This run uses the IHP SG13G2 PDK with a modified .lib file. The gates' delay, capacitance and power values were changed, so the results differ from those of the original IHP SG13G2. The other PDK files (.lef, .gds, wire RC) are unchanged.

==> src/rtl/if_id_stage_mod_if.sv <==
// -----------------------------------------------------------------------------
// if_id_stage_mod_if
//   Instruction-memory bus between the fetch stage and the instruction memory.
//   The memory read is combinational: imem_data_i reflects imem_addr_o in the
//   same cycle.
//
//   Signals (names are relative to the fetch stage):
//     imem_addr_o  [31:0]  fetch address, driven by the stage (current PC)
//     imem_data_i  [31:0]  instruction word, driven by the memory
//
//   Modports:
//     master  - fetch stage (drives address, receives data)
//     slave   - instruction memory (receives address, drives data)
// -----------------------------------------------------------------------------
interface if_id_stage_mod_if;
    logic [31:0] imem_addr_o;
    logic [31:0] imem_data_i;

    modport master (output imem_addr_o, input  imem_data_i);
    modport slave  (input  imem_addr_o, output imem_data_i);
endinterface : if_id_stage_mod_if

==> src/rtl/if_id_stage_mod.sv <==
// -----------------------------------------------------------------------------
// if_id_stage_mod
//   Fetch side of the pipelined RISC: program counter, instruction-memory
//   address and the IF/ID pipeline register with stall and flush. The latched
//   instruction is sliced into the fields the ID stage needs.
//
//   Instruction format: opcode[31:27] Ra[26:22] Rb[21:17] imm[16:5] Rc[4:0]
//
//   Parameters:
//     RESET_PC   PC loaded on reset (bits [1:0] must be 0)
//     LONG_OPC   opcode selecting the 17-bit imm+Rc immediate form
//     NOP_INSTR  instruction word held in IF/ID after reset or flush
//
//   Ports:
//     clk_i        in   clock, rising edge
//     rst_ni       in   asynchronous active-low reset
//     stall_i      in   hold PC and IF/ID
//     redirect_i   in   taken branch/jump; load target_i and flush IF/ID
//     target_i     in   redirect target (low two bits ignored)
//     imem         if   instruction-memory bus (master)
//     valid_o      out  IF/ID holds a real instruction
//     pc_o         out  PC of the instruction in IF/ID
//     instr_o      out  latched instruction word
//     opcode_o / ra_o / rb_o / imm_o / rc_o  out  field slices of instr_o
//     ext_ctrl_o   out  1 when a valid LONG_OPC instruction is in IF/ID
//
//   Optional feature (macro PERF_CNT_EN):
//     stall_cnt_o  out  saturating count of cycles with stall_i=1, redirect_i=0
//     flush_cnt_o  out  saturating count of cycles with redirect_i=1
// -----------------------------------------------------------------------------
module if_id_stage_mod #(
    parameter logic [31:0] RESET_PC  = 32'h0000_0000,
    parameter logic [4:0]  LONG_OPC  = 5'b10110,
    parameter logic [31:0] NOP_INSTR = 32'h0000_0000
) (
    input  logic                clk_i,
    input  logic                rst_ni,
    input  logic                stall_i,
    input  logic                redirect_i,
    input  logic [31:0]         target_i,
    if_id_stage_mod_if.master   imem,
    output logic                valid_o,
    output logic [31:0]         pc_o,
    output logic [31:0]         instr_o,
    output logic [4:0]          opcode_o,
    output logic [4:0]          ra_o,
    output logic [4:0]          rb_o,
    output logic [11:0]         imm_o,
    output logic [4:0]          rc_o,
    output logic                ext_ctrl_o
`ifdef PERF_CNT_EN
    ,
    output logic [31:0]         stall_cnt_o,
    output logic [31:0]         flush_cnt_o
`endif
);

    logic [31:0] r_pc;
    logic        r_valid;
    logic [31:0] r_id_pc;
    logic [31:0] r_instr;
    logic [31:0] w_target_aligned;

    // Masking (rather than slicing) keeps every target bit consumed while
    // dropping the misaligned low bits.
    assign w_target_aligned = target_i & ~32'h0000_0003;

    // Priority: reset > redirect > stall > advance. PC + 4 wraps modulo 2^32.
    // NOTE: all state here uses non-blocking assignments so every register
    // samples the pre-edge values of its neighbours (pc_id gets the old PC).
    always_ff @(posedge clk_i or negedge rst_ni) begin
        if (!rst_ni) begin
            r_pc    <= RESET_PC;
            r_valid <= 1'b0;
            r_id_pc <= 32'h0000_0000;
            r_instr <= NOP_INSTR;
        end else if (redirect_i) begin
            r_pc    <= w_target_aligned;
            r_valid <= 1'b0;
            r_id_pc <= 32'h0000_0000;
            r_instr <= NOP_INSTR;
        end else if (!stall_i) begin
            r_pc    <= r_pc + 32'd4;
            r_valid <= 1'b1;
            r_id_pc <= r_pc;
            r_instr <= imem.imem_data_i;
        end
    end

    // The fetch address is the PC register itself: no combinational path
    // from stall_i or redirect_i reaches the memory.
    assign imem.imem_addr_o = r_pc;

    assign valid_o    = r_valid;
    assign pc_o       = r_id_pc;
    assign instr_o    = r_instr;
    assign opcode_o   = r_instr[31:27];
    assign ra_o       = r_instr[26:22];
    assign rb_o       = r_instr[21:17];
    assign imm_o      = r_instr[16:5];
    assign rc_o       = r_instr[4:0];
    // Bubbles always select the short immediate form.
    assign ext_ctrl_o = r_valid && (r_instr[31:27] == LONG_OPC);

`ifdef PERF_CNT_EN
    logic [31:0] r_stall_cnt;
    logic [31:0] r_flush_cnt;

    // A stall that coincides with a redirect is counted only as a flush.
    always_ff @(posedge clk_i or negedge rst_ni) begin
        if (!rst_ni) begin
            r_stall_cnt <= 32'h0000_0000;
            r_flush_cnt <= 32'h0000_0000;
        end else begin
            if (stall_i && !redirect_i && (r_stall_cnt != 32'hFFFF_FFFF))
                r_stall_cnt <= r_stall_cnt + 32'd1;
            if (redirect_i && (r_flush_cnt != 32'hFFFF_FFFF))
                r_flush_cnt <= r_flush_cnt + 32'd1;
        end
    end

    assign stall_cnt_o = r_stall_cnt;
    assign flush_cnt_o = r_flush_cnt;
`endif

endmodule : if_id_stage_mod

==> src/flat_wrapper.sv <==
// flat-port wrapper written by rule: the top's interface ports become plain ports
module if_id_stage_mod_flat 
#(
    parameter logic [31:0] RESET_PC  = 32'h0000_0000,
    parameter logic [4:0]  LONG_OPC  = 5'b10110,
    parameter logic [31:0] NOP_INSTR = 32'h0000_0000
)
  (clk_i, rst_ni, stall_i, redirect_i, target_i, valid_o, pc_o, instr_o, opcode_o, ra_o, rb_o, imm_o, rc_o, ext_ctrl_o, imem_imem_addr_o, imem_imem_data_i);
  if_id_stage_mod_if imem_i ();
  input  logic clk_i;
  input  logic rst_ni;
  input  logic stall_i;
  input  logic redirect_i;
  input  logic [31:0] target_i;
  output logic valid_o;
  output logic [31:0] pc_o;
  output logic [31:0] instr_o;
  output logic [4:0] opcode_o;
  output logic [4:0] ra_o;
  output logic [4:0] rb_o;
  output logic [11:0] imm_o;
  output logic [4:0] rc_o;
  output logic ext_ctrl_o;
  output wire logic [$bits(imem_i.imem_addr_o)-1:0] imem_imem_addr_o;
  input wire logic [$bits(imem_i.imem_data_i)-1:0] imem_imem_data_i;
  assign imem_imem_addr_o = imem_i.imem_addr_o;
  assign imem_i.imem_data_i = imem_imem_data_i;
  if_id_stage_mod #(.RESET_PC(RESET_PC), .LONG_OPC(LONG_OPC), .NOP_INSTR(NOP_INSTR)) u_core (.clk_i(clk_i), .rst_ni(rst_ni), .stall_i(stall_i), .redirect_i(redirect_i), .target_i(target_i), .imem(imem_i), .valid_o(valid_o), .pc_o(pc_o), .instr_o(instr_o), .opcode_o(opcode_o), .ra_o(ra_o), .rb_o(rb_o), .imm_o(imm_o), .rc_o(rc_o), .ext_ctrl_o(ext_ctrl_o));
endmodule
==> config.mk <==
export PLATFORM = ihp-sg13g2
export DESIGN_NAME = if_id_stage_mod_flat
export DESIGN_NICKNAME = d
export VERILOG_FILES = /design/src/rtl/if_id_stage_mod_if.sv /design/src/rtl/if_id_stage_mod.sv /design/src/flat_wrapper.sv
export SDC_FILE = /design/constraint.sdc
export NUM_CORES = 1
export LEC_CHECK = 0
export ABC_CLOCK_PERIOD_IN_PS = 1500
export BUFFER_PORTS_ARGS = -buffer_cell sg13g2_buf_4
export CAP_MARGIN = 20
export CORE_MARGIN = 22
export CORE_UTILIZATION = 45
export CTS_BUF_LIST = sg13g2_buf_16
export DETAILED_ROUTE_END_ITERATION = 6
export LIB_FILES = /design/modified/sg13g2_stdcell_typ_1p20V_25C.lib
export PLACE_DENSITY = 0.75
export SYNTH_ARGS = -nofsm -noshare
export SYNTH_HDL_FRONTEND = slang
export SYNTH_SLANG_ARGS = --single-unit
export TNS_END_PERCENT = 100
==> constraint.sdc <==
create_clock -name clk_i -period 1.5 [get_ports clk_i]
set_input_delay 0.375 -clock clk_i [delete_from_list [all_inputs] [get_ports clk_i]]
set_output_delay 0.375 -clock clk_i [all_outputs]
set_load 0.005 [all_outputs]
==> ihp-sg13g2_excerpts/config.mk <==
# Some lines of ihp-sg13g2/config.mk
# A value set with ?= is a default, which the design's own settings replace.
export DONT_USE_CELLS += \
sg13g2_lgcp_1 \
sg13g2_sighold \
sg13g2_slgcp_1 \
sg13g2_dfrbp_2
export CORE_MARGIN ?= 17.5
export PLACE_DENSITY ?= 0.65
export MIN_ROUTING_LAYER    ?= Metal2
export MAX_ROUTING_LAYER    ?= Metal5
==> ihp-sg13g2_excerpts/tech.lef <==
# Some lines of ihp-sg13g2/lef/sg13g2_tech.lef
LAYER Metal1
  TYPE ROUTING ;
  DIRECTION HORIZONTAL ;
  PITCH 0.42 ;
  WIDTH 0.16 ;
END Metal1
LAYER Metal2
  TYPE ROUTING ;
  DIRECTION VERTICAL ;
  PITCH 0.48 ;
  WIDTH 0.20 ;
END Metal2
LAYER Metal3
  TYPE ROUTING ;
  DIRECTION HORIZONTAL ;
  PITCH 0.42 ;
  WIDTH 0.20 ;
END Metal3
LAYER Metal4
  TYPE ROUTING ;
  DIRECTION VERTICAL ;
  PITCH 0.48 ;
  WIDTH 0.20 ;
END Metal4
LAYER Metal5
  TYPE ROUTING ;
  DIRECTION HORIZONTAL ;
  PITCH 0.42 ;
  WIDTH 0.20 ;
END Metal5
# Some lines of ihp-sg13g2/lef/sg13g2_stdcell.lef
SITE CoreSite
  CLASS CORE ;
  SIZE 0.48 BY 3.78 ;
END CoreSite
==> ihp-sg13g2_excerpts/setRC.tcl <==
# Some lines of ihp-sg13g2/setRC.tcl
# Resistance in kohm and capacitance in pF, per um of wire. Final timing uses extracted values instead.
set_layer_rc -layer Metal2 -resistance 2.53519E-03 -capacitance 1.69121E-04
set_layer_rc -layer Metal3 -resistance 1.54329E-03 -capacitance 1.82832E-04
set_layer_rc -layer Metal4 -resistance 6.31424E-04 -capacitance 1.66454E-04
set_layer_rc -layer Metal5 -resistance 6.84051E-04 -capacitance 8.57431E-05
set_wire_rc -signal -resistance 2.07259E-03 -capacitance 1.73072E-04
set_wire_rc -clock -resistance 2.48603E-03 -capacitance 1.44812E-04
==> ihp-sg13g2_excerpts/modified/cells.lib <==
/* modified .lib: these are not the original PDK's values */
/* An excerpt, not the whole library; the values are the modified ones that the flow read. It holds,
   for a selection of cell families, the type with the most instances after synthesis of run 1. It
   also covers part of the worst setup path after synthesis of run 1. Delay tables are given for
   some arcs of that path, cut to the rows and columns near its slews and loads. Of an arc's
   conditions, only those that set its delay on the path are kept. Further tables are examples, with
   their first few index points only. Other cells, attributes and tables are omitted. */
/* /design/modified/sg13g2_stdcell_typ_1p20V_25C.lib (modified) */
library (sg13g2_stdcell_typ_1p20V_25C) {
  delay_model : table_lookup;
  capacitive_load_unit (1,pf);
  leakage_power_unit : "1pW";
  time_unit : "1ns";
  voltage_unit : "1V";
  nom_voltage : 1.2;
  power_lut_template (POWER_7x7ds1) {
    variable_1 : input_transition_time;
    variable_2 : total_output_net_capacitance;
  }
  lu_table_template (TIMING_DELAY_7x7ds1) {
    variable_1 : input_net_transition;
    variable_2 : total_output_net_capacitance;
  }
  power_lut_template (passive_POWER_7x1ds1) {
    variable_1 : input_transition_time;
  }
  cell (sg13g2_a21oi_1) {
    area : 9.072;
    cell_leakage_power : 105.319;
    pin (Y) {
      direction : "output";
      function : "!((A1*A2)+B1)";
      max_capacitance : 0.3;
      timing () {
        related_pin : "A1";
        timing_sense : negative_unate;
        timing_type : combinational;
        cell_rise (TIMING_DELAY_7x7ds1) {
          index_1 ("0.0186, 0.0966, 0.174");
          index_2 ("0.001, 0.0234, 0.039");
          values ( \
            "0.0295534, 0.112583, 0.169304", \
            "0.0457681, 0.133032, 0.19002", \
            "0.0546441, 0.150225, 0.207938" \
          );
        }
      }
      internal_power () {
        related_pin : "B1";
        rise_power (POWER_7x7ds1) {
          index_1 ("0.0186, 0.0966, 0.174");
          index_2 ("0.001, 0.0234");
          values ( \
            "0.00158744, 0.00190417", \
            "0.00154536, 0.00172801", \
            "0.00165437, 0.00167382" \
          );
        }
      }
    }
    pin (A1) {
      direction : "input";
      capacitance : 0.00364684;
    }
    pin (A2) {
      direction : "input";
      capacitance : 0.00368988;
    }
    pin (B1) {
      direction : "input";
      capacitance : 0.00348273;
    }
  }
  cell (sg13g2_and2_1) {
    area : 9.072;
    cell_leakage_power : 97.7031;
    pin (X) {
      direction : "output";
      function : "(A*B)";
      max_capacitance : 0.3;
      timing () {
        related_pin : "A";
        timing_sense : positive_unate;
        timing_type : combinational;
        cell_rise (TIMING_DELAY_7x7ds1) {
          index_1 ("0.0186, 0.0966");
          index_2 ("0.001, 0.0234, 0.039");
          values ( \
            "0.0437563, 0.0891541, 0.117998", \
            "0.0650016, 0.111042, 0.139836" \
          );
        }
      }
    }
    pin (A) {
      direction : "input";
      capacitance : 0.00294937;
    }
    pin (B) {
      direction : "input";
      capacitance : 0.0029419;
    }
  }
  cell (sg13g2_buf_1) {
    area : 7.2576;
    cell_leakage_power : 77.2219;
    pin (X) {
      direction : "output";
      function : "A";
      max_capacitance : 0.3;
    }
    pin (A) {
      direction : "input";
      capacitance : 0.00251236;
    }
  }
  cell (sg13g2_buf_2) {
    area : 9.072;
    pin (X) {
      direction : "output";
      function : "A";
      max_capacitance : 0.6;
      timing () {
        related_pin : "A";
        timing_sense : positive_unate;
        timing_type : combinational;
        cell_rise (TIMING_DELAY_7x7ds1) {
          index_1 ("0.0966, 0.174");
          index_2 ("0.001, 0.0468, 0.078");
          values ( \
            "0.0617155, 0.108717, 0.13757", \
            "0.0777038, 0.125683, 0.154581" \
          );
        }
      }
    }
    pin (A) {
      direction : "input";
      capacitance : 0.00290738;
    }
  }
  cell (sg13g2_dfrbpq_1) {
    area : 48.9888;
    cell_leakage_power : 387.992;
    pin (Q) {
      direction : "output";
      function : "IQ";
      max_capacitance : 0.3;
      timing () {
        related_pin : "CLK";
        timing_sense : non_unate;
        timing_type : rising_edge;
        cell_rise (TIMING_DELAY_7x7ds1) {
          index_1 ("0.0186, 0.0966");
          index_2 ("0.001, 0.0234");
          values ( \
            "0.171943, 0.243712", \
            "0.213271, 0.285672" \
          );
        }
      }
    }
    pin (CLK) {
      direction : "input";
      capacitance : 0.00420991;
      internal_power () {
        rise_power (passive_POWER_7x1ds1) {
          index_1 ("0.0186, 0.0966");
          values ( \
            "0.0145818, 0.0140719" \
          );
        }
      }
    }
    pin (D) {
      direction : "input";
      capacitance : 0.00215782;
    }
    pin (RESET_B) {
      direction : "input";
      capacitance : 0.00773172;
    }
    ff (IQ,IQN) {
      clear : "RESET_B'";
      clocked_on : "CLK";
      next_state : "D";
    }
  }
  cell (sg13g2_inv_1) {
    area : 5.4432;
    cell_leakage_power : 79.384;
    pin (Y) {
      direction : "output";
      function : "!(A)";
      max_capacitance : 0.3;
      timing () {
        related_pin : "A";
        timing_sense : negative_unate;
        timing_type : combinational;
        cell_rise (TIMING_DELAY_7x7ds1) {
          index_1 ("0.0186, 0.0966");
          index_2 ("0.001, 0.0234, 0.039");
          values ( \
            "0.0137783, 0.0568809, 0.0858518", \
            "0.0266884, 0.0853439, 0.115469" \
          );
        }
      }
    }
    pin (A) {
      direction : "input";
      capacitance : 0.00410045;
    }
  }
  cell (sg13g2_nand2_1) {
    area : 7.2576;
    cell_leakage_power : 104.807;
    pin (Y) {
      direction : "output";
      function : "!(A*B)";
      max_capacitance : 0.3;
      internal_power () {
        related_pin : "B";
        rise_power (POWER_7x7ds1) {
          index_1 ("0.0186, 0.0966");
          index_2 ("0.001, 0.0234");
          values ( \
            "0.0020716, 0.00222829", \
            "0.00190959, 0.00208372" \
          );
        }
      }
    }
    pin (A) {
      direction : "input";
      capacitance : 0.00297251;
    }
    pin (B) {
      direction : "input";
      capacitance : 0.00306746;
    }
  }
  cell (sg13g2_nand4_1) {
    area : 10.8864;
    pin (Y) {
      direction : "output";
      function : "!(A*B*C*D)";
      max_capacitance : 0.3;
      timing () {
        related_pin : "D";
        timing_sense : negative_unate;
        timing_type : combinational;
        cell_fall (TIMING_DELAY_7x7ds1) {
          index_1 ("0.0186, 0.0966");
          index_2 ("0.001, 0.0234, 0.039");
          values ( \
            "0.0904224, 0.28437, 0.417949", \
            "0.118585, 0.316084, 0.450056" \
          );
        }
      }
    }
    pin (A) {
      direction : "input";
      capacitance : 0.00295716;
    }
    pin (B) {
      direction : "input";
      capacitance : 0.00310065;
    }
    pin (C) {
      direction : "input";
      capacitance : 0.00311994;
    }
    pin (D) {
      direction : "input";
      capacitance : 0.00308932;
    }
  }
  cell (sg13g2_nor2_1) {
    area : 7.2576;
    cell_leakage_power : 76.2896;
    pin (Y) {
      direction : "output";
      function : "!(A+B)";
      max_capacitance : 0.3;
    }
    pin (A) {
      direction : "input";
      capacitance : 0.00352719;
    }
    pin (B) {
      direction : "input";
      capacitance : 0.00338611;
    }
  }
  cell (sg13g2_nor4_2) {
    area : 21.7728;
    pin (Y) {
      direction : "output";
      function : "!(A+B+C+D)";
      max_capacitance : 0.6;
      timing () {
        related_pin : "C";
        timing_sense : negative_unate;
        timing_type : combinational;
        cell_rise (TIMING_DELAY_7x7ds1) {
          index_1 ("0.174, 0.3294");
          index_2 ("0.001, 0.0468");
          values ( \
            "0.161228, 0.512808", \
            "0.189306, 0.573341" \
          );
        }
      }
    }
    pin (A) {
      direction : "input";
      capacitance : 0.0066803;
    }
    pin (B) {
      direction : "input";
      capacitance : 0.00663191;
    }
    pin (C) {
      direction : "input";
      capacitance : 0.00657959;
    }
    pin (D) {
      direction : "input";
      capacitance : 0.00641941;
    }
  }
  cell (sg13g2_o21ai_1) {
    area : 9.072;
    cell_leakage_power : 177.296;
    pin (Y) {
      direction : "output";
      function : "!((A1+A2)*B1)";
      max_capacitance : 0.3;
      timing () {
        related_pin : "A2";
        timing_sense : negative_unate;
        timing_type : combinational;
        cell_rise (TIMING_DELAY_7x7ds1) {
          index_1 ("0.0186, 0.0966");
          index_2 ("0.001, 0.0234, 0.039");
          values ( \
            "0.0660867, 0.244491, 0.365822", \
            "0.0993241, 0.284751, 0.406479" \
          );
        }
      }
    }
    pin (A1) {
      direction : "input";
      capacitance : 0.00512476;
    }
    pin (A2) {
      direction : "input";
      capacitance : 0.00507771;
    }
    pin (B1) {
      direction : "input";
      capacitance : 0.00487864;
    }
  }
  cell (sg13g2_or3_1) {
    area : 12.7008;
    cell_leakage_power : 168.254;
    pin (X) {
      direction : "output";
      function : "(A+B+C)";
      max_capacitance : 0.3;
      timing () {
        related_pin : "A";
        timing_sense : positive_unate;
        timing_type : combinational;
        cell_rise (TIMING_DELAY_7x7ds1) {
          index_1 ("0.0186, 0.0966");
          index_2 ("0.001, 0.0234");
          values ( \
            "0.0484173, 0.0991478", \
            "0.0790815, 0.130108" \
          );
        }
      }
    }
    pin (A) {
      direction : "input";
      capacitance : 0.00342438;
    }
    pin (B) {
      direction : "input";
      capacitance : 0.00333647;
    }
    pin (C) {
      direction : "input";
      capacitance : 0.00317207;
    }
  }
  cell (sg13g2_tielo) {
    area : 7.2576;
    cell_leakage_power : 71.153;
    pin (L_LO) {
      direction : "output";
      function : "0";
    }
  }
  cell (sg13g2_xor2_1) {
    area : 14.5152;
    cell_leakage_power : 186.665;
    pin (X) {
      direction : "output";
      function : "(A^B)";
      max_capacitance : 0.3;
      timing () {
        related_pin : "B";
        timing_sense : positive_unate;
        timing_type : combinational;
        when : "!A";
        cell_fall (TIMING_DELAY_7x7ds1) {
          index_1 ("0.0966, 0.174");
          index_2 ("0.001, 0.0234, 0.039");
          values ( \
            "0.116665, 0.181515, 0.218427", \
            "0.13877, 0.205252, 0.242606" \
          );
        }
      }
    }
    pin (A) {
      direction : "input";
      capacitance : 0.00586018;
    }
    pin (B) {
      direction : "input";
      capacitance : 0.00523832;
    }
  }
}
Results with the modified .lib:
Word level (Yosys, flattened, before mapping)
Index checks and enable logic that the tools add are counted.
Storage, ports and cells
  input bits: 68
  flip-flop bits (word level): 97
  output and inout port bits: 130
  word-level logic and storage cells: 16
Cells by class
  eq/ne operators: 2
  multiplexer cells: 8
  $add $sub $neg: 1
  reductions and logical operators: 1
Operator list (number)
  two-way mux 32 bit: 6
  adder 32 x 3 -> 32 bit (second input constant): 1
  equality test 5 bit (second input constant): 1
  two-way mux 1 bit: 2
  != test 2 x 1 -> 1 bit (second input constant): 1
  logical AND 1 bit: 1

Longest topological paths before layout
Gate-level depths: netlist of run 1.
  depth in word-level cells: 3
  gate-level depth with buffers: 6
  gate-level depth less buffers: 5

Worst setup path after synthesis of run 1
Ideal clock, no wire load.
  kind: input -> register
  start point: in stall_i
  end point: reg u_core.r_pc[23], in the netlist u_core.imem.imem_addr_o[23]
  setup slack: 0.076 ns
  path buffers: 1
  cell stages on the path: 6
  data arrival time: 1.277 ns
  data required time: 1.353 ns
  cells stage by stage: nand3b_1 > nor4_2 > buf_2 > nand4_1 > xor2_1 > o21ai_1
On the way
  longest elaborated chain between the ends: 1
RTL lines
  start, declared: line flat_wrapper.sv:12  | input logic stall_i;
  != test 2 x 1 -> 1 bit (no source line)
  end signal, assigned: line if_id_stage_mod.sv:78  | r_pc <= w_target_aligned;
  end signal, assigned: line if_id_stage_mod.sv:83  | r_pc <= r_pc + 32'd4;
  end, declared: line if_id_stage_mod.sv:58  | logic [31:0] r_pc;
Every way passes these cells.
A chain may end at the register's enable or synchronous reset.

Final worst setup path of run 1
Ends and elaborated chain as after synthesis.

The excerpt's cells in the synthesized netlist of run 1
Instances and area
  nand2_1: number 97, total area 704.0 µm²
  dfrbpq_1: number 94, total area 4604.9 µm²
  buf_1: number 64, total area 464.5 µm²
  a21oi_1: number 63, total area 571.5 µm²
  o21ai_1: number 29, total area 263.1 µm²
  xor2_1: number 22, total area 319.3 µm²
  nand4_1: number 15, total area 163.3 µm²
  inv_1: number 6, total area 32.7 µm²
  nor2_1: number 5, total area 36.3 µm²
  and2_1: number 3, total area 27.2 µm²
  nor4_2: number 2, total area 43.5 µm²
  or3_1: number 2, total area 25.4 µm²
  buf_2: number 1, total area 9.1 µm²
  tielo: number 1, total area 7.3 µm²
  other types (9): number 88, total area 852.8 µm²
  total: number 492, total area 8124.9 µm²

Slew, load and delay along the worst setup path after synthesis of run 1
Ideal clock, no wire load.
Launch
  kind: input -> register
  arrival at the input port: 0.3750 ns
Arcs
  nand3b_1: timing arc A_N -> Y, transitions fall -> fall, slew at the input 0.0000 ns, output load 0.0216 pF, arc delay 0.2129 ns, output arrival 0.5879 ns
  nor4_2: timing arc C -> Y, transitions fall -> rise, slew at the input 0.2200 ns, output load 0.0055 pF, arc delay 0.2050 ns, output arrival 0.7929 ns
  buf_2: timing arc A -> X, transitions rise -> rise, slew at the input 0.1591 ns, output load 0.0321 pF, arc delay 0.1071 ns, output arrival 0.9000 ns
  nand4_1: timing arc D -> Y, transitions rise -> fall, slew at the input 0.0519 ns, output load 0.0052 pF, arc delay 0.1387 ns, output arrival 1.0387 ns
  xor2_1: timing arc B -> X, transitions fall -> fall, slew at the input 0.1406 ns, output load 0.0048 pF, arc delay 0.1404 ns, output arrival 1.1790 ns
  o21ai_1: timing arc A2 -> Y, transitions fall -> rise, slew at the input 0.0721 ns, output load 0.0021 pF, arc delay 0.0982 ns, output arrival 1.2773 ns
At the end point
  data arrival time: 1.2773 ns
  data required time: 1.3532 ns
  setup slack: 0.0759 ns

Results with the modified .lib:
==> impl_metrics.tcl, run 1 <==
set metrics [dict create \
    seqCellArea_um2 4610 \
    syn_avg_cell_area_um2 16.5 \
    synthDistinctLibCells 23 \
    overflow 0 \
    cts_root_buffer "buf_16" \
    clk_path_buf_depth 2 \
    power_density_nw_per_um2 677 \
    area_growth_pct 46.0 \
    failed_checks "fanout limit" \
    cts.htree.levels 4 \
    chipWidth_um 178 \
    tns_ps 0 \
    slew_headroom 0.913 \
    total_power_mw 8.03 \
    hpwl_um 16500 \
    drtAntennaViolNets 0 \
    p_leak_nw 509 \
    wl_per_cell_um 27.8 \
    core_um2 17700 \
    period_needed_ps 1350 \
    path_class "primary input to register" \
    hold_path.class "register to register" \
    routed_wl_um 20000 \
    die_y_um 178 \
    via_count 3942 \
    worstMarginPinSlew_ps 217 \
    holdWs_ps 308 \
    drt-metal2-wl_um 10000 \
    antenna_cells 0 \
    io_pins 198 \
    drt-pass1-iter-count 4 \
    grt_start_max_net_pins 17 \
    syn-cell-area_um2 8120 \
    holdPathStages 2 \
    rsz0062_at_grt "false" \
    clk_pin_slew_ps 20 \
    worst-r2r-cell-count 6 \
    arrival_ps 1340 \
    dr.max_layer_used "Metal4" \
    skew_ps 6.04 \
    setup_violations 0 \
    synthesis.instances 492 \
    cts_buffers 17 \
    fin_nets 787 \
    setup.worst_path.end_class "register" \
    worstPathRequired_ps 1480 \
    cts_hold_buf 0 \
    final_cells 719 \
    multi_input_area_um2 3010 \
    drv_slew 0 \
    tap_cells 0 \
    drc 0 \
    die_area_um2 31800 \
    clk_latency_ps 140 \
    start_util 0.459 \
    vias_per_cell 5.48 \
    antenna_found_initial 0 \
    critical_path.max_fanout 8 \
    placementRows 35 \
    port_buffers 193 \
    fillCellCount 829 \
    wl_metal3_um 9890 \
    irDropWorstVdd_uv 13000 \
    grt_usage 0.0846 \
    drtIter0Drc 163 \
    place_inst 696 \
    status "finished with violations" \
    period_share 0.903 \
    seq_area_frac_synth 0.567 \
    ys_ff_latch 94 \
    fmax_ghz 0.738 \
    max_cap_viol_count 0 \
    tritoncts "built" \
    start_kind "primary input" \
    gp_congestion 0.593 \
    ys_warn_count 1 \
    final_hold_viol_count 0 \
    cts_sinks 94 \
    layout-drive-gt1-share 0.306 \
    wl_metal4_um 104 \
    fanout_violations 1 \
    grt_pass1_vias 4188 \
    grt_first_pass_wirelength_um 29600 \
]
[sequential cells by signal (all words and copies together), names as in the netlist]
| name | flops |
|---|---|
| u_core.valid_o | 1 |
| u_core.instr_o | 32 |
| u_core.pc_o | 31 |
| u_core.imem.imem_addr_o | 30 |
[cells in the mapped netlist]
cell type  count  area (µm²)
nor4_2         2        43.5
xnor2_1        7         102
nor2_1         5        36.3
or3_1          2        25.4
nand2_1       97         704
buf_1         64         464
nand3b_1       1        12.7
nand4_1       15         163
and3_1         1        12.7
nor3_1         4        36.3
a21o_1         1        12.7
buf_2          1        9.07
nor2b_1        2        18.1
and4_1         1        14.5
nand2b_1      61         553
a21oi_1       63         572
xor2_1        22         319
inv_1          6        32.7
nand3_1       10        90.7
dfrbpq_1      94        4600
tielo          1        7.26
o21ai_1       29         263
and2_1         3        27.2
[power breakdown]
| part | internal, mW | switching, mW |
|---|---|---|
| registers | 4.73 | 0.104 |
| logic | 0.391 | 0.311 |
| clock network | 1.57 | 0.921 |
| total | 6.69 | 1.34 |
[area by class of cell]
class	instances	share of cell area
inverter	6	0.00275
multi-input combinational	326	0.254
clock buffer	17	0.0650
timing repair buffer	272	0.288
clock inverter	2	0.000918
sequential	94	0.389
tie	2	0.00122
[stage by stage]
stage                     cell area [µm²]   util  setup slack [ps]
final                               11900  0.669               145
after global routing                11900  0.669              3.13
after CTS                           11800  0.667              12.5
after detailed placement            11000  0.623             -24.7
after global placement              11000  0.623              29.7
after floorplan                      8130      -              75.9
[path summary, 6_finish.rpt]
check                      slack, ps                           to                   startpoint
max in group asynchronous        660              u_core.pc_o[27]                       rst_ni
min in group asynchronous        520  u_core.imem.imem_addr_o[15]                       rst_ni
setup / recovery                 150  u_core.imem.imem_addr_o[23]                      stall_i
setup reg to reg                 150  u_core.imem.imem_addr_o[31]  u_core.imem.imem_addr_o[24]
hold / removal                   310               u_core.pc_o[3]               u_core.pc_o[3]
hold reg to reg                  310               u_core.pc_o[3]               u_core.pc_o[3]
[critical path: stages]
cell and delay, ps:
buf_4 40, nand3b_1 110, buf_2 80, nor4_2 140, buf_2 120, buf_8 60, nand4_1 150, xor2_1 140
o21ai_1 120
[routing by layer]
layer / GRT usage / up-vias
Metal2: 0.197 / 1792
Metal3: 0.146 / 35
Metal4: 0 / 0
Metal1: - / 2115
Metal5: 0 / -
[cell usage in the layout, fill, tap and decap left out, drive strengths merged, types with 2 or more instances in the layout]
cell	synthesis	layout
a21oi	63	63
and2	3	3
buf	65	289
dfrbpq	94	94
inv	6	8
nand2	97	97
nand2b	61	61
nand3	10	10
nand4	15	15
nor2	5	5
nor2b	2	2
nor3	4	4
nor4	2	2
o21ai	29	29
or3	2	2
tielo	1	2
xnor2	7	7
xor2	22	22
[logic make-up (layout without fill, tap and decap cells)]
kind of cell           count (synthesis)  after routing  share of synthesized area
AO/OA/AOI/OAI                         93             93                      0.104
other                                  1              2                   0.000893
XOR/XNOR                              29             29                     0.0518
AND/OR/NAND/NOR                      204            204                      0.214
buffers and inverters                 71            297                     0.0623
flip-flops                            94             94                      0.567
[repair_timing]
item	4_1_cts	5_1_grt
gates resized for setup	0	4
endpoints found under the setup margin	0	6
setup buffers	0	4
No activity file was read; power rests on OpenSTA's default activity.
==> inputs of run 2 (changes only) <==
Settings changed: SETUP_SLACK_MARGIN set to 0.15.
Results with the modified .lib:
==> run 2 against run 1 <==
  * The flow still finishes with violations (fanout limit)
  * Sequential share of layout area down 0.60 points
  * Worst setup slack improved by 19 ps
  * Worst hold slack about the same
  * Count of clock-buffer cells in the layout stayed put
  * Fmax grew 1.4%
  * Core utilization up 1.2 points
  * Sequential power barely moved
  * Via count grew 3.7%
  * Clock power hardly changed
  * Flip-flop and latch count unchanged
  * Non-clock buffer count increased by 20
  * Critical path depth unchanged
  * Critical path type unchanged
  * Largest power group unchanged
==> impl_metrics.tcl, run 2 (synthesis results as in run 1) <==
set metrics [dict create \
    status "finished with violations" \
    failed_checks "fanout limit" \
    worst_path_max_delay_cell "nor4_2" \
    core_um2 17700 \
    gp_congestion 0.606 \
    rsz0062_at_grt "true" \
    wl_metal4_um 160 \
    crit_chain "buf_16 > nand3b_1 > buf_2 > nor4_2 > buf_4 > buf_2 > nand4_1 > xor2_1 > o21ai_1" \
    setup.worst_path.end_class "register" \
    drtAntennaViolNets 0 \
    hold_path.class "register to register" \
    die_y_um 178 \
    via_count 4087 \
    seqCellArea_um2 4620 \
    utilization 0.682 \
    cts_sinks 94 \
    die_area_um2 31800 \
    arrival_ps 1320 \
    tns_ps 0 \
    antenna_cells 0 \
    multi_input_area_um2 3010 \
    top_usage_layer "Metal2" \
    wl_metal3_um 9770 \
    skew_ps 1.93 \
    placementRows 35 \
    path_common_cell "buf_2" \
    wl_per_cell_um 27.0 \
    layout_commonest_cell "buf_4" \
    drc 0 \
    layout-drive-gt1-share 0.321 \
    place_inst 696 \
    crit_buf_inv 4 \
    start_util 0.459 \
    fanout_violations 1 \
    path_class "primary input to register" \
    drt-pass1-iter-count 4 \
    drv_slew 0 \
    cts.htree.levels 4 \
    grt_usage 0.0831 \
    routed_wl_um 19900 \
    period_needed_ps 1340 \
    grt_pass1_vias 4213 \
    holdWs_ps 308 \
    period_share 0.891 \
    grt_first_pass_wirelength_um 29500 \
    drtIter0Drc 178 \
    tap_cells 0 \
    setup_violations 0 \
    pre_cts_ws_ps -4.11 \
    antenna_found_initial 0 \
    grtUsagemetal3 0.140 \
    total_power_mw 8.03 \
    clk_latency_ps 140 \
    clk_path_buf_depth 2 \
    crit_path_max_incr_delay_ps 150 \
    worstMarginPinSlew_ps 211 \
    clk_pin_slew_ps 20 \
    fin_ws_ps 164 \
    grt_start_max_net_pins 17 \
    critical_path.max_fanout 5 \
    largest_reg_flops 32 \
    overflow 0 \
    cts_buffers 17 \
    start_kind "primary input" \
    tritoncts "built" \
    io_pins 198 \
    hpwl_um 16200 \
    max_cap_viol_count 0 \
    crit_family "simple AND/OR/NAND/NOR gates" \
    chipWidth_um 178 \
    vias_per_cell 5.53 \
    drt-metal2-wl_um 9990 \
    final_cells 739 \
    p_leak_nw 483 \
    final_cell_mix "buf_4, nand2_1, buf_1, dfrbpq_1, a21oi_1" \
    final_hold_viol_count 0 \
    use_metal2 0.198 \
    post_dp_cell_area_um2 11000 \
    port_buffers 193 \
    worstPathRequired_ps 1490 \
    fin_nets 807 \
    finalInstanceArea_um2 12100 \
    fillCellCount 856 \
    area_growth_pct 48.6 \
    power_density_nw_per_um2 665 \
    irDropWorstVdd_uv 16900 \
    cts_root_buffer "buf_16" \
    fmax_ghz 0.749 \
    slew_headroom 0.916 \
    grt_use_metal4 0 \
]
[run 2: cell types whose count changed in the layout (fill, tap and decap cells not counted)]
cell | previous run | this run
dfrbpq_2 | 3 | 9
nand2_1 | 97 | 95
dfrbpq_1 | 91 | 85
nand2_2 | 0 | 2
buf_2 | 3 | 11
buf_1 | 74 | 85
buf_16 | 17 | 18
[run 2: what timing repair did]
item | in CTS | in global routing
setup buffers | 7 | 17
endpoints found under the hold margin | 0 | 0
setup endpoints to repair | 8 | 19
resized for setup | 3 | 17
pin swaps | 9 | 16
hold buffers | 0 | 0
[run 2: final cells by class]
| type | count | area share |
|---|---|---|
| Multi-Input combinational cell | 326 | 0.250 |
| Timing Repair Buffer | 292 | 0.299 |
| Clock inverter | 2 | 0.000902 |
| Clock buffer | 17 | 0.0639 |
| Sequential cell | 94 | 0.383 |
| Tie cell | 2 | 0.00120 |
| Inverter | 6 | 0.00270 |
[run 2: power by group]
group	switching, mW	total, mW	internal (mW)
Sequential	0.0995	4.84	4.74
Clock	0.898	2.47	1.57
Combinational	0.322	0.725	0.402
[run 2: final timing paths]
path                                             start                     endpoint  slack [ps]  cells past startpoint
max                                            stall_i  u_core.imem.imem_addr_o[13]         160                      9
min                                     u_core.pc_o[8]               u_core.pc_o[8]         310                      2
max reg2reg                u_core.imem.imem_addr_o[22]  u_core.imem.imem_addr_o[29]         170                      7
min reg2reg                             u_core.pc_o[8]               u_core.pc_o[8]         310                      2
max in group asynchronous                       rst_ni              u_core.pc_o[21]         660                      4
min in group asynchronous                       rst_ni  u_core.imem.imem_addr_o[24]         430                      1
[run 2: worst min-delay path, cell delays in order, from the launching register on]
cell	delay, ps
dfrbpq_1	190
nand2_1	50
a21oi_1	30
[run 2: metal layers]
layer	vias to the layer above	share of wire
Metal1	2167	-
Metal4	4	0.0080
Metal2	1867	0.50
Metal5	-	0.00010
Metal3	49	0.49
==> inputs of run 3 (changes only) <==
--- a/config.mk
+++ b/config.mk
@@ -14,2 +14,3 @@
 export DETAILED_ROUTE_END_ITERATION = 6
+export GPL_ROUTABILITY_DRIVEN = 0
 export LIB_FILES = /design/modified/sg13g2_stdcell_typ_1p20V_25C.lib
==> constraint.sdc (replaced) <==
create_clock -name clk_i -period 1.5 [get_ports clk_i]
set_input_delay 0.15 -clock clk_i [delete_from_list [all_inputs] [get_ports clk_i]]
set_output_delay 0.15 -clock clk_i [all_outputs]
set_load 0.005 [all_outputs]
Results with the modified .lib:
==> run 3 against run 2 <==
  * Critical endpoint is now u_core.imem.imem_addr_o[17]
  * Total power rose by 0.22%
  * Via count fell by 2.7%
  * Final cell count fell by 1.2%
  * Critical path depth did not move
  * Combinational power barely moved
  * Die area did not move
  * Final area fell by 0.98%
  * The run still ends with fanout limit unresolved
  * Largest cell class unchanged
  * Clock skew rose by 3.1 ps
  * Worst setup slack improved by 32 ps
  * Sequential share of layout area rose by 0.51 points
==> impl_metrics.tcl, run 3 (synthesis results as in run 1) <==
set metrics [dict create \
    status "finished with violations" \
    failed_checks "fanout limit" \
    die_area_um2 31800 \
    grt_first_pass_wirelength_um 29500 \
    fin_nets 798 \
    drv_slew 0 \
    grtUsagemetal3 0.143 \
    cts_root_buffer "buf_16" \
    area_growth_pct 47.2 \
    drtIter0Drc 176 \
    start_util 0.459 \
    final_cell_mix "buf_4, nand2_1, buf_1" \
    antenna_found_initial 0 \
    fillCellCount 832 \
    overflow 0 \
    pre_cts_ws_ps 11.5 \
    drtAntennaViolNets 0 \
    seqCellArea_um2 4640 \
    use_metal2 0.196 \
    layout-drive-gt1-share 0.329 \
    clk_latency_ps 140 \
    cts_sinks 94 \
    grt_use_metal4 0 \
    utilization 0.675 \
    worst-r2r-cell-count 9 \
    multi_input_area_um2 3010 \
    crit_path_max_incr_delay_ps 220 \
    cts_hold_buf 0 \
    power_density_nw_per_um2 673 \
    clk_path_buf_depth 2 \
    p_clk_frac 0.308 \
    fmax_ghz 0.767 \
    hpwl_um 16400 \
    placementRows 35 \
    drc 0 \
    grt_pass1_vias 4193 \
    port_buffers 193 \
    worstPathRequired_ps 1480 \
    start_kind "register" \
    rr_endpoint "u_core.imem.imem_addr_o[17]" \
    total_power_mw 8.05 \
    worstMarginPinSlew_ps 209 \
    final_cells 730 \
    swShare 0.166 \
    setup.worst_path.end_class "register" \
    fin_ws_ps 196 \
    regToRegSetupSlack_ps 200 \
    rsz0062_at_grt "true" \
    tap_cells 0 \
    core_um2 17700 \
    max_cap_viol_count 0 \
    chipWidth_um 178 \
    cts.htree.levels 4 \
    p_comb_frac 0.090 \
    slew_headroom 0.917 \
    endpoint "u_core.imem.imem_addr_o[17]" \
    tritoncts "built" \
    io_pins 198 \
    irDropWorstVdd_uv 16200 \
    antenna_cells 0 \
    holdPathStages 2 \
    vias_per_cell 5.45 \
    wl_per_cell_um 27.6 \
    period_share 0.869 \
    hold_path.class "primary input to register" \
    critical_path.max_fanout 8 \
    timing.critical_path.from "u_core.imem.imem_addr_o[3]" \
    seq_power_share 0.602 \
    worst_path_max_delay_cell "dfrbpq_2" \
    place_inst 688 \
    routed_wl_um 20100 \
    path_common_cell "buf_2" \
    period_needed_ps 1300 \
    fanout_violations 1 \
    reg2reg_from "u_core.imem.imem_addr_o[3]" \
    largest_reg_flops 32 \
    tns_ps 0 \
    p_leak_nw 498 \
    p_sw_mw 1.33 \
    grt_start_max_net_pins 17 \
    internal_power_mw 6.72 \
    clk_pin_slew_ps 20 \
    via_count 3978 \
    top_usage_layer "Metal2" \
    arrival_ps 1290 \
    die_y_um 178 \
    path_class "register to register" \
    final_hold_viol_count 0 \
    grt_usage 0.0835 \
    skew_ps 5.07 \
    setup_violations 0 \
    crit_chain "nand3b_1 > buf_2 > nor4_2 > buf_2 > buf_1 > buf_2 > nand4_1 > xor2_1 > o21ai_1" \
    drt-pass1-iter-count 4 \
    layout_commonest_cell "buf_4" \
    cts_buffers 17 \
]
## run 3: cell types whose count changed in the layout (fill, tap and decap cells not counted)
cell / previous run / this run
dfrbpq_1: 85 / 76
dfrbpq_2: 9 / 18
buf_1: 85 / 81
buf_2: 11 / 8
buf_8: 2 / 0
nand2_1: 95 / 97
nand2_2: 2 / 0
buf_16: 18 / 17
buf_4: 193 / 194
nor3_1: 4 / 3
nor3_2: 0 / 1
## run 3: worst min path at each step
stage	from	end	slack, ps
global placement	target_i[2]	u_core.imem.imem_addr_o[2]	290
detailed placement	target_i[2]	u_core.imem.imem_addr_o[2]	300
floorplan	target_i[2]	u_core.imem.imem_addr_o[2]	250
CTS	target_i[2]	u_core.imem.imem_addr_o[2]	130
finish	target_i[2]	u_core.imem.imem_addr_o[2]	150
global route	target_i[2]	u_core.imem.imem_addr_o[2]	130
## run 3: area by class of cell
| class | count | area share |
|---|---|---|
| Clock buffer | 17 | 0.0645 |
| Clock inverter | 2 | 0.000910 |
| Inverter | 6 | 0.00273 |
| Multi-Input combinational cell | 326 | 0.252 |
| Sequential cell | 94 | 0.388 |
| Tie cell | 2 | 0.00121 |
| Timing Repair Buffer | 283 | 0.291 |
## run 3: timing repair
action | in CTS | in global routing
gates resized for setup | 4 | 20
setup buffers | 5 | 18
endpoints found under the setup margin | 21 | 13
pin swaps | 7 | 16
gates cloned | 0 | 0
## run 3: through the flow
step	hold slack, ps	cell area, µm²
2_1_floorplan	251	8130
3_3_place_gp	293	10900
3_5_place_dp	297	10900
4_1_cts	134	11800
5_1_grt	126	12000
6_report	153	12000
## run 3: layer usage
layer   routed length (µm)  share of wire
Metal3               10100           0.50
Metal4                 102         0.0051
Metal5                   0              0
Metal2                9900           0.49
## run 3: worst max-delay path: cells and delay by family (launching register included)
| kind | cells | cell delay [ps] |
|---|---|---|
| xor+xnor | 1 | 140 |
| flops | 1 | 220 |
| buf+inv | 4 | 280 |
| simple gates | 3 | 390 |
| compound gates | 1 | 120 |
## run 3: power by group through the flow
| stage | Sequential [mW] | Combinational (mW) | Clock (mW) |
|---|---|---|---|
| 2_1_floorplan | 4.84 | 0.253 | 0 |
| 5_1_grt | 4.86 | 0.788 | 2.59 |
| 3_5_place_dp | 4.86 | 0.702 | 0 |
| 4_1_cts | 4.84 | 0.707 | 2.51 |
| 3_3_place_gp | 4.85 | 0.690 | 0 |
| 6_report | 4.85 | 0.726 | 2.48 |
